### src/rtl/phy_rx_deframer_pkg.sv
// Shared constants for the PHY receive deframer: start-of-packet marker,
// FSM state encodings, error codes and parameter defaults.
package phy_rx_deframer_pkg;

  localparam logic [7:0] SOP = 8'hFB;

  localparam logic [1:0] ST_IDLE    = 2'd0;
  localparam logic [1:0] ST_PAYLOAD = 2'd1;
  localparam logic [1:0] ST_CHECK   = 2'd2;

  localparam logic [1:0] ERR_NONE    = 2'b00;
  localparam logic [1:0] ERR_LEN     = 2'b01;
  localparam logic [1:0] ERR_CSUM    = 2'b10;
  localparam logic [1:0] ERR_TIMEOUT = 2'b11;

  localparam int MAX_LEN_DEF = 16;
  localparam int TIMEOUT_DEF = 8;

  function automatic logic is_sop(input logic [31:0] word);
    return (word[31:24] == SOP);
  endfunction

  // Event counters stick at all-ones instead of wrapping.
  function automatic logic [7:0] sat_inc(input logic [7:0] value);
    return (value == 8'hFF) ? value : value + 8'd1;
  endfunction

endpackage

### src/rtl/phy_rx_deframer_xor_acc.sv
// 32-bit running XOR of payload words; clear wins over enable so a new
// header always starts from zero.
module xor_acc (
  input  logic        clk,
  input  logic        rst_n,
  input  logic        clr,
  input  logic        en,
  input  logic [31:0] d,
  output logic [31:0] q
);

  // Accumulator register.
  always_ff @(posedge clk or negedge rst_n) begin
    if (!rst_n) begin
      q <= 32'h0000_0000;
    end else if (clr) begin
      q <= 32'h0000_0000;
    end else if (en) begin
      q <= q ^ d;
    end else begin
      q <= q;
    end
  end

endmodule

### src/rtl/phy_rx_deframer.sv
// Receive deframer: finds {FB, tag, len} headers, forwards len payload words
// with sop/eop, then validates the XOR check word, with idle-gap timeout.
module phy_rx_deframer
  import phy_rx_deframer_pkg::*;
#(
  parameter int MAX_LEN = MAX_LEN_DEF,
  parameter int TIMEOUT = TIMEOUT_DEF
) (
  input  logic        clock4,
  input  logic        reset_L,
  input  logic [31:0] data_in,
  input  logic        valid_in,
  output logic [31:0] pkt_data,
  output logic        pkt_valid,
  output logic        pkt_sop,
  output logic        pkt_eop,
  output logic [15:0] pkt_tag,
  output logic        done,
  output logic        err,
  output logic [1:0]  err_code,
  output logic [7:0]  good_cnt,
  output logic [7:0]  err_cnt
);

  localparam logic [7:0]  MAX_LEN_B = 8'(MAX_LEN);
  localparam logic [15:0] TIMEOUT_W = 16'(TIMEOUT);

  logic [1:0]  state_r;
  logic [7:0]  rem_r;
  logic        first_r;
  logic [15:0] idle_r;

  logic [31:0] acc_q_s;
  logic        hdr_s;
  logic        len_ok_s;
  logic        abort_s;
  logic        acc_clr_s;
  logic        acc_en_s;
  logic        csum_ok_s;
  logic [15:0] idle_next_s;

  // Header decode, idle-timeout detection and accumulator controls.
  always_comb begin
    hdr_s       = is_sop(data_in);
    len_ok_s    = (data_in[7:0] != 8'd0) && (data_in[7:0] <= MAX_LEN_B);
    idle_next_s = idle_r + 16'd1;
    abort_s     = (state_r != ST_IDLE) && !valid_in && (idle_next_s >= TIMEOUT_W);
    acc_clr_s   = valid_in && (state_r == ST_IDLE) && hdr_s && len_ok_s;
    acc_en_s    = valid_in && (state_r == ST_PAYLOAD);
    csum_ok_s   = (data_in == acc_q_s);
  end

  xor_acc u_xor_acc (
    .clk   (clock4),
    .rst_n (reset_L),
    .clr   (acc_clr_s),
    .en    (acc_en_s),
    .d     (data_in),
    .q     (acc_q_s)
  );

  // Deframing FSM with registered outputs and event counters.
  always_ff @(posedge clock4 or negedge reset_L) begin
    if (!reset_L) begin
      state_r   <= ST_IDLE;
      rem_r     <= 8'd0;
      first_r   <= 1'b0;
      idle_r    <= 16'd0;
      pkt_data  <= 32'h0000_0000;
      pkt_valid <= 1'b0;
      pkt_sop   <= 1'b0;
      pkt_eop   <= 1'b0;
      pkt_tag   <= 16'h0000;
      done      <= 1'b0;
      err       <= 1'b0;
      err_code  <= ERR_NONE;
      good_cnt  <= 8'd0;
      err_cnt   <= 8'd0;
    end else begin
      pkt_valid <= 1'b0;
      pkt_sop   <= 1'b0;
      pkt_eop   <= 1'b0;
      done      <= 1'b0;
      err       <= 1'b0;
      if (abort_s) begin
        // Abandon the packet; words already forwarded stand, but no eop.
        state_r  <= ST_IDLE;
        idle_r   <= 16'd0;
        rem_r    <= 8'd0;
        first_r  <= 1'b0;
        err      <= 1'b1;
        err_code <= ERR_TIMEOUT;
        err_cnt  <= sat_inc(err_cnt);
      end else begin
        case (state_r)
          ST_IDLE: begin
            idle_r <= 16'd0;
            if (valid_in && hdr_s) begin
              if (len_ok_s) begin
                pkt_tag <= data_in[23:8];
                rem_r   <= data_in[7:0];
                first_r <= 1'b1;
                state_r <= ST_PAYLOAD;
              end else begin
                err      <= 1'b1;
                err_code <= ERR_LEN;
                err_cnt  <= sat_inc(err_cnt);
              end
            end
          end
          ST_PAYLOAD: begin
            if (valid_in) begin
              idle_r    <= 16'd0;
              pkt_data  <= data_in;
              pkt_valid <= 1'b1;
              pkt_sop   <= first_r;
              first_r   <= 1'b0;
              pkt_eop   <= (rem_r == 8'd1);
              rem_r     <= rem_r - 8'd1;
              if (rem_r == 8'd1) begin
                state_r <= ST_CHECK;
              end
            end else begin
              idle_r <= idle_next_s;
            end
          end
          ST_CHECK: begin
            if (valid_in) begin
              idle_r  <= 16'd0;
              state_r <= ST_IDLE;
              if (csum_ok_s) begin
                done     <= 1'b1;
                good_cnt <= sat_inc(good_cnt);
              end else begin
                err      <= 1'b1;
                err_code <= ERR_CSUM;
                err_cnt  <= sat_inc(err_cnt);
              end
            end else begin
              idle_r <= idle_next_s;
            end
          end
          default: begin
            state_r <= ST_IDLE;
            idle_r  <= 16'd0;
          end
        endcase
      end
    end
  end

endmodule

### config.mk
export PLATFORM = asap7
export DESIGN_NAME = phy_rx_deframer
export DESIGN_NICKNAME = d
export VERILOG_FILES = /design/src/rtl/phy_rx_deframer_pkg.sv /design/src/rtl/phy_rx_deframer_xor_acc.sv /design/src/rtl/phy_rx_deframer.sv
export SDC_FILE = /design/constraint.sdc
export NUM_CORES = 1
export LEC_CHECK = 0
export ABC_AREA = 1
export CORE_UTILIZATION = 55
export CORNER = TC
export DETAILED_ROUTE_END_ITERATION = 6
export DONT_BUFFER_PORTS = 1
export GPL_TIMING_DRIVEN = 0
export PLACE_DENSITY = 0.73
export SLEW_MARGIN = 20
export SYNTH_ARGS = -nofsm -noshare
export SYNTH_HDL_FRONTEND = slang
export SYNTH_SLANG_ARGS = --single-unit
### constraint.sdc
# times in ps, capacitances in fF
create_clock -name clock4 -period 330 [get_ports clock4]
set_clock_uncertainty 5 [all_clocks]
set_input_delay 16.5 -clock clock4 [delete_from_list [all_inputs] [get_ports clock4]]
set_output_delay 16.5 -clock clock4 [all_outputs]
set_load 5 [all_outputs]
==> reports/results.ini, run 1 <==
[outcome]
status = finished with violations
failed_checks = hold timing

[critical_path]
critPathKind = reg -> reg
slowest_stage = DFFASRHQNx1
max_stage_delay_ps = 74
rr_worst_depth = 9
worstPathCellList = AND2x2, OR4x1, BUFx6f, NAND2x2, NOR2x1, NOR2x1, BUFx4f, AOI21x1, AOI21x1
cp-startpoint = state_r[1]$_DFFE_PN0P_
cp-start-kind = register
crit_arrival_ps = 375
reg2reg_slack_ps = 12
critPathRequiredTime_ps = 387
crit_fanout = 10
worstSetupEndpointType = register
r2r-start = state_r[1]$_DFFE_PN0P_

[hold_path]
min_from = data_in[13]
holdPathStages = 5
hp-class = in -> reg

[power_and_ir_drop]
peakVddDrop_mv = 4.64
power_per_cell_area_nw_per_um2 = 17100
p_leak_nw = 93.0

[placed_design]
gp_congestion = 0.555
hpwl_um = 1490
io_buffers = 0
dp.cells = 900

[logic_synthesis]
synth_cell_types = 34
synth_area_leaders = DFFASRHQNx1, XOR2x2, NAND2x1
synth-seq-cells = 117
synth.top_cell.area_share = 0.443
avgSynthCellArea_um2 = 0.146
synthCells = 686
yosys_warnings = 1
synth_area_leader_cell = DFFASRHQNx1
yosysMostFrequentCell = DFFASRHQNx1
synth_common_cells = DFFASRHQNx1, INVx1, NAND2x1
synthArstFlopShare = 1.00
ys.flop_type = DFFASRHQNx1
seq_area_frac_synth = 0.443
syn-cell-area_um2 = 100

[route]
num_vias = 7283
wl_per_cell_um = 2.06
vias_per_cell = 6.60
dr_wl_m4_um = 315
ant_nets = 0
wl_m2_um = 772
wl_m3_um = 1120
first_pass_iters = 4
drtIter0Drc = 172
drc = 0
drt-total-wl_um = 2280

[final_layout]
syn_to_final_growth_pct = 26.3
num-nets-final = 1032
fillers = 865
fin_cells = 1104
diodes = 0
finish.utilization = 0.711
drive_above_1_share = 0.346

[die]
die_area_um2 = 240
rows = 49
io_pins = 106
die_y_um = 15.5
die_x_um = 15.5
start_util = 0.563
core-area_um2 = 178

[cts]
h-tree-depth = 4
cts-root-buf = BUFx4
clock_latency_ps = 89
cts_max_path_buffers = 2
clock-sinks = 117
cts_tree = built
cts_made_buffers = 17
clkTransAtPathRegs_ps = 14

[sta]
maxSlewViolCount = 0
fmax_mhz = 3150
fin_tns_setup_ps = 0
hold_slack_ps = -0.124
setup_viol = 0
timing.slew.headroom = 0.334
min_period_ps = 318
worstMarginPinSlew_ps = 213
finalHoldViolations = 1
period_share = 0.963
rsz0062_at_grt = false

[grt]
track_usage = 0.117
grt_pass1_wl_um = 3550
grt_pass1_vias = 6749
grt_max_degree = 118
grt_overflow = 0

[run]
cap_violations = 0

==> path summary, 6_finish.rpt <==
path | endpoint
max | rem_r[3]$_DFFE_PN0P_
min | pkt_data[13]$_DFFE_PN0P_
max reg2reg | rem_r[3]$_DFFE_PN0P_
min reg2reg | u_xor_acc.q[14]$_DFFE_PN0P_
max in group asynchronous | rem_r[2]$_DFFE_PN0P_
min in group asynchronous | good_cnt[3]$_DFFE_PN0P_
==> stage by stage <==
stage | power, W | cell area [um2] | setup WS, ps
2_1_floorplan | 0.00155 | 105 | 31.0
3_3_place_gp | 0.00161 | 108 | 12.7
3_5_place_dp | 0.00163 | 108 | 11.4
4_1_cts | 0.00216 | 125 | 6.77
5_1_grt | 0.00224 | 127 | 3.58
6_report | 0.00217 | 127 | 12.4
==> layout make-up <==
| type | instances | area, um2 | area share |
|---|---|---|---|
| timing repair buffer | 175 | 13.1 | 0.104 |
| clock buffer | 27 | 5.06 | 0.0400 |
| clock inverter | 1 | 0.0729 | 0.000576 |
| multi-input combinational | 431 | 48.5 | 0.383 |
| inverter | 115 | 5.18 | 0.0409 |
| tap | 98 | 2.86 | 0.0226 |
| sequential | 117 | 44.4 | 0.350 |
| buffer | 23 | 2.32 | 0.0183 |
| tie | 117 | 5.12 | 0.0404 |
==> critical path, delay by kind of cell, from the launching register on <==
kind | cells | cell delay (ps)
AND/OR/NAND/NOR | 5 | 129
flip-flops | 1 | 74
AO/OA/AOI/OAI | 2 | 31
buffers and inverters | 2 | 54
==> repair_timing <==
item / 4_1_cts / 5_1_grt
setup buffers: 0 / 8
endpoints found under the hold margin: 209 / 11
hold buffers: 158 / 9
endpoints found under the setup margin: 0 / 35
==> per-layer routing <==
layer  global-route usage  share of wire  vias up
M7                      0              0        -
M3                  0.232           0.49      592
M1                      -              -     2662
M6                      0              0        0
M4                 0.0425           0.14       73
M2                  0.267           0.34     3956
M5                 0.0317          0.032        0
==> cell families after synthesis <==
group / after synthesis / share of synthesized area
AND/OR/NAND/NOR: 221 / 0.211
buffers and inverters: 138 / 0.0747
AO/OA/AOI/OAI: 132 / 0.147
flip-flops: 117 / 0.443
XOR/XNOR: 77 / 0.124
other: 1 / 0.000437
==> power breakdown <==
group          internal, W  switching (W)  leakage (nW)
Sequential        0.000580       0.000117          19.8
Clock             0.000312       0.000163          7.49
Combinational     0.000426       0.000572          65.7
Total              0.00132       0.000852          93.0
==> layout by cell type (no fill, tap or decap), types with 3 or more instances in the layout <==
master       synthesis  routed
BUFx10               0      21
NOR3x1               6       6
NOR2x2               8       9
NAND2x2              8       8
XOR2x2              41      41
DFFASRHQNx1        117     117
XNOR2x2             31      31
BUFx2               17     184
BUFx8                0       5
AND2x2              22      22
AOI22x1              8       8
AO21x1              55      55
XOR2x1               4       4
AND3x1              54      54
AOI21x1             30      30
OA21x2               3       3
INVx1              111     110
TIEHIx1              1     117
AND4x1               3       3
OAI22x1             23      23
BUFx3                0       7
OAI21x1             11      11
NOR2x1              52      51
NAND2x1             63      64
BUFx6f               3       4
==> state kept, by name, summed over array words and instances (netlist names), 2 cells and up <==
signal and cells:
u_xor_acc.q 32, state_r 2, good_cnt 8, rem_r 8
err_code 2, err_cnt 8, idle_r 3, pkt_tag 16
pkt_data 32
Power figures use the tool's default switching activity.
==> inputs of run 2 (changes only) <==
--- a/config.mk
+++ b/config.mk
@@ -12,6 +12,7 @@
 export DONT_BUFFER_PORTS = 1
 export GPL_TIMING_DRIVEN = 0
 export PLACE_DENSITY = 0.73
+export SETUP_SLACK_MARGIN = 30.0
 export SLEW_MARGIN = 20
 export SYNTH_ARGS = -nofsm -noshare
 export SYNTH_HDL_FRONTEND = slang
==> run 2 against run 1 <==
  * The flow now finishes without violations
  * Wire length up 3.0%
  * Worst setup slack better by 14 ps
  * First-iteration DRC count down 22%
  * Sequential share of layout area down 1.1 points
  * Sequential power down 1%
  * Largest cell class unchanged
  * Largest power group unchanged
==> reports/results.ini, run 2 (synthesized netlist as in run 1, its figures left out) <==
[route]
vias_per_cell = 6.56
drc = 0
ant_nets = 0
drt-total-wl_um = 2350
first_pass_iters = 4
wl_per_cell_um = 2.05
drtIter0Drc = 135
num_vias = 7529

[die]
io_pins = 106
core-area_um2 = 178
rows = 49
start_util = 0.563
die_area_um2 = 240
die_y_um = 15.5
die_x_um = 15.5

[cts]
h-tree-depth = 4
clkTransAtPathRegs_ps = 13
cts_made_buffers = 17
clock-sinks = 117
cts_tree = built
cts_max_path_buffers = 2
cts-root-buf = BUFx4
clock_latency_ps = 89

[sta]
fmax_mhz = 3290
min_period_ps = 304
setup_viol = 0
setup_ws_ps = 26.1
finalHoldViolations = 0
hold_slack_ps = 3.38
maxSlewViolCount = 0
timing.slew.headroom = 0.410
fin_tns_setup_ps = 0
worstMarginPinSlew_ps = 189
period_share = 0.921
rsz0062_at_grt = true

[critical_path]
worstSetupEndpointType = register
max_stage_delay_ps = 71
crit_arrival_ps = 368
crit_fanout = 7
cp-start-kind = register
worstPathCellList = INVx4, NAND2x2, NOR2x1, NAND2x1, NOR2x1, AND3x1, BUFx6f, NAND2x2, INVx2, AOI21x1, XOR2x2
critPathRequiredTime_ps = 394
slowest_stage = DFFASRHQNx1
critPathKind = reg -> reg

[placed_design]
hpwl_um = 1490
place_ws_ps = 11.4
io_buffers = 0
gp_congestion = 0.555
dp.cells = 900

[power_and_ir_drop]
peakVddDrop_mv = 4.77
p_leak_nw = 98.9
power_per_cell_area_nw_per_um2 = 17500

[final_layout]
mostFrequentLayoutCell = BUFx2
num-nets-final = 1075
drive_above_1_share = 0.377
top_regs = pkt_data (32), u_xor_acc.q (32), pkt_tag (16)
fin_cells = 1147
syn_to_final_growth_pct = 30.4
layout_common_cells = BUFx2, DFFASRHQNx1, TIEHIx1, INVx1, NAND2x1
diodes = 0

[run]
cap_violations = 0

[grt]
track_usage = 0.117
grt_overflow = 0
grt_pass1_vias = 6809
grt_pass1_wl_um = 3570
grt_max_degree = 118

[hold_path]
hp-class = in -> reg

[outcome]
status = finished clean

[run 2: per-stage QoR]
step,cell area (um2),utilization,power [W]
floorplan,105,-,0.00155
global placement,108,0.608,0.00161
detailed placement,108,0.608,0.00163
CTS,126,0.711,0.00220
global route,131,0.735,0.00236
finish,131,0.735,0.00229
[run 2: power breakdown]
part	switching, W	internal, W	leakage, nW
clock	0.000163	0.000312	7.49
combinational	0.000608	0.000521	71.6
sequential	0.000109	0.000580	19.8
[run 2: final cells by class]
type | count | area (um2)
tie cells | 117 | 5.12
clock buffers | 27 | 5.06
fillers | 834 | 47.2
flip-flops and latches | 117 | 44.4
plain buffers | 23 | 2.38
repair buffers | 219 | 17.2
well taps | 98 | 2.86
multi-input cells | 430 | 48.5
clock inverters | 1 | 0.0729
inverters | 115 | 5.21
[run 2: path summary, 6_finish.rpt]
check                                       start                       end  slack, ps  cells past startpoint
max                        err_cnt[0]$_DFFE_PN0P_    err_cnt[0]$_DFFE_PN0P_         26                     11
min                                   data_in[19]  pkt_data[19]$_DFFE_PN0P_          3                      5
min in group asynchronous                 reset_L   good_cnt[3]$_DFFE_PN0P_          6                      5
min reg2reg                err_cnt[6]$_DFFE_PN0P_    err_cnt[6]$_DFFE_PN0P_         53                      1
max in group asynchronous                 reset_L   pkt_data[1]$_DFFE_PN0P_        247                      5
max reg2reg                err_cnt[0]$_DFFE_PN0P_    err_cnt[0]$_DFFE_PN0P_         26                     11
[run 2: worst max-delay path: cells and delay by family, from the launching register on]
kind,cells,cell delay (ps)
simple gates,6,103
flops,1,71
buf+inv,3,58
xor+xnor,1,37
compound gates,1,11
[run 2: repair_timing]
item                                    4_1_cts  5_1_grt
endpoints found under the setup margin       82       53
hold endpoints to repair                    209       17
setup buffers                                23       36
cloned                                        0        1
pin swaps                                     7       15
hold buffers                                147       12
[run 2: layer usage]
layer,track usage,routed length [um]
M2,0.270,750
M6,0,0
M7,0,0
M3,0.235,1170
M5,0.0312,71
M4,0.0406,358
==> inputs of run 3 (changes only) <==
==> constraint.sdc (replaced) <==
# times in ps, capacitances in fF
create_clock -name clock4 -period 330 [get_ports clock4]
set_clock_uncertainty 5 [all_clocks]
set_input_delay 33 -clock clock4 [delete_from_list [all_inputs] [get_ports clock4]]
set_output_delay 33 -clock clock4 [all_outputs]
set_load 5 [all_outputs]
==> run 3 against run 2 <==
  * Via count shrank 2.4%
  * Sequential cell count is the same
  * Clock-buffer cell count unchanged
  * Worst setup slack got worse by 0.71 ps
  * Wire length shrank 2.2%
  * Sequential power about the same
  * Hold slack got worse by 1.6 ps
  * Largest cell class unchanged
  * First-iteration DRC count grew 22%
  * Combinational power is essentially flat
  * Cell count decreased by 2.2%
  * Die area stayed put
==> reports/results.ini, run 3 (synthesized netlist as in run 1, its figures left out) <==
[critical_path]
max_stage_delay_ps = 65
cp_top_family = simple AND/OR/NAND/NOR gates
cp-start-kind = register
reg2reg_slack_ps = 25
worstPathCellList = XOR2x2, AND2x2, NAND2x1, NOR2x1, NAND2x1, NOR2x1, NOR2x2, BUFx3, OAI21x1, AOI21x1
critPathKind = reg -> reg
slowest_stage = DFFASRHQNx1
cp_num_buf_inv = 1
crit_arrival_ps = 362
crit_fanout = 6
critPathRequiredTime_ps = 387
worstSetupEndpointType = register

[power_and_ir_drop]
p_leak_nw = 97.3
power_per_cell_area_nw_per_um2 = 17700
peakVddDrop_mv = 5.66

[placed_design]
place_ws_ps = 11.4
gp_congestion = 0.555
io_buffers = 0
hpwl_um = 1490

[die]
io_pins = 106
core-area_um2 = 178
start_util = 0.563
die_x_um = 15.5
die_y_um = 15.5
die_area_um2 = 240
rows = 49

[grt]
grt_overflow = 0
grt_max_degree = 118
track_usage = 0.114
grt_pass1_wl_um = 3460
grt_pass1_vias = 6614

[final_layout]
drive_above_1_share = 0.361
top_regs = pkt_data (32), u_xor_acc.q (32), pkt_tag (16)
num-nets-final = 1050
diodes = 0
layout_common_cells = BUFx2, DFFASRHQNx1, TIEHIx1, INVx1, NAND2x1
syn_to_final_growth_pct = 28.6
mostFrequentLayoutCell = BUFx2

[sta]
min_period_ps = 305
maxSlewViolCount = 0
setup_ws_ps = 25.4
period_share = 0.923
finalHoldViolations = 0
worstMarginPinSlew_ps = 206
setup_viol = 0
fin_tns_setup_ps = 0
fmax_mhz = 3280
timing.slew.headroom = 0.357
rsz0062_at_grt = true

[cts]
clock-sinks = 117
clock_latency_ps = 89
cts-root-buf = BUFx4
cts_max_path_buffers = 2
cts_made_buffers = 17
h-tree-depth = 4
clkTransAtPathRegs_ps = 14
cts_tree = built

[run]
cap_violations = 0

[outcome]
status = finished clean

[route]
drt-total-wl_um = 2300
ant_nets = 0
drtIter0Drc = 165
wl_per_cell_um = 2.05
vias_per_cell = 6.55
num_vias = 7352
first_pass_iters = 4
drc = 0

[hold_path]
hp-class = in -> reg

## run 3: worst min-delay path, delay by kind of cell
kind            cells  cell delay (ps)
compound gates      1               12
simple gates        2               39
buf+inv             1               18
## run 3: layout make-up
| class | instances | area (um2) |
|---|---|---|
| plain buffers | 23 | 2.38 |
| clock buffers | 27 | 5.06 |
| clock inverters | 1 | 0.0729 |
| fillers | 845 | 49.0 |
| inverters | 115 | 5.21 |
| multi-input cells | 430 | 48.5 |
| flip-flops and latches | 117 | 44.4 |
| well taps | 98 | 2.86 |
| tie cells | 117 | 5.12 |
| repair buffers | 194 | 15.4 |
## run 3: power breakdown
| part | leakage, nW | switching [W] | total [W] | internal, W |
|---|---|---|---|---|
| combinational | 70.0 | 0.000602 | 0.00112 | 0.000514 |
| clock | 7.49 | 0.000164 | 0.000475 | 0.000312 |
| sequential | 19.8 | 0.000108 | 0.000688 | 0.000580 |
## run 3: final timing paths
| path | end | cells past startpoint | startpoint |
|---|---|---|---|
| worst max-delay path | err_cnt[2]$_DFFE_PN0P_ | 10 | u_xor_acc.q[23]$_DFFE_PN0P_ |
| worst min-delay path | err_code[1]$_DFFE_PN0P_ | 4 | data_in[30] |
| worst max register to register | err_cnt[2]$_DFFE_PN0P_ | 10 | u_xor_acc.q[23]$_DFFE_PN0P_ |
| worst min register to register | err_cnt[6]$_DFFE_PN0P_ | 1 | err_cnt[6]$_DFFE_PN0P_ |
| max in group asynchronous | u_xor_acc.q[4]$_DFFE_PN0P_ | 4 | reset_L |
| min in group asynchronous | good_cnt[3]$_DFFE_PN0P_ | 4 | reset_L |
## run 3: what timing repair did
action | 4_1_cts | 5_1_grt
gates cloned | 0 | 1
endpoints found under the setup margin | 82 | 50
endpoints found under the hold margin | 208 | 29
hold buffers | 113 | 20
pin swaps | 7 | 21
setup buffers | 23 | 37
## run 3: layer usage
layer	GRT usage	routed length, um
M2	0.257	734
M3	0.230	1150
M4	0.0411	331
M5	0.0317	77
M6	0	1
M7	0	0
## run 3: stage by stage
stage	total power (W)	hold WS, ps	cell area (um2)	util	cells
final	0.00228	1.79	129	0.725	1122
after global routing	0.00235	0.0274	129	0.725	1122
after floorplan	0.00155	6.84	105	-	802
after CTS	0.00219	0.119	124	0.697	1064
after global placement	0.00161	9.50	108	0.608	900
after detailed placement	0.00163	9.05	108	0.608	900
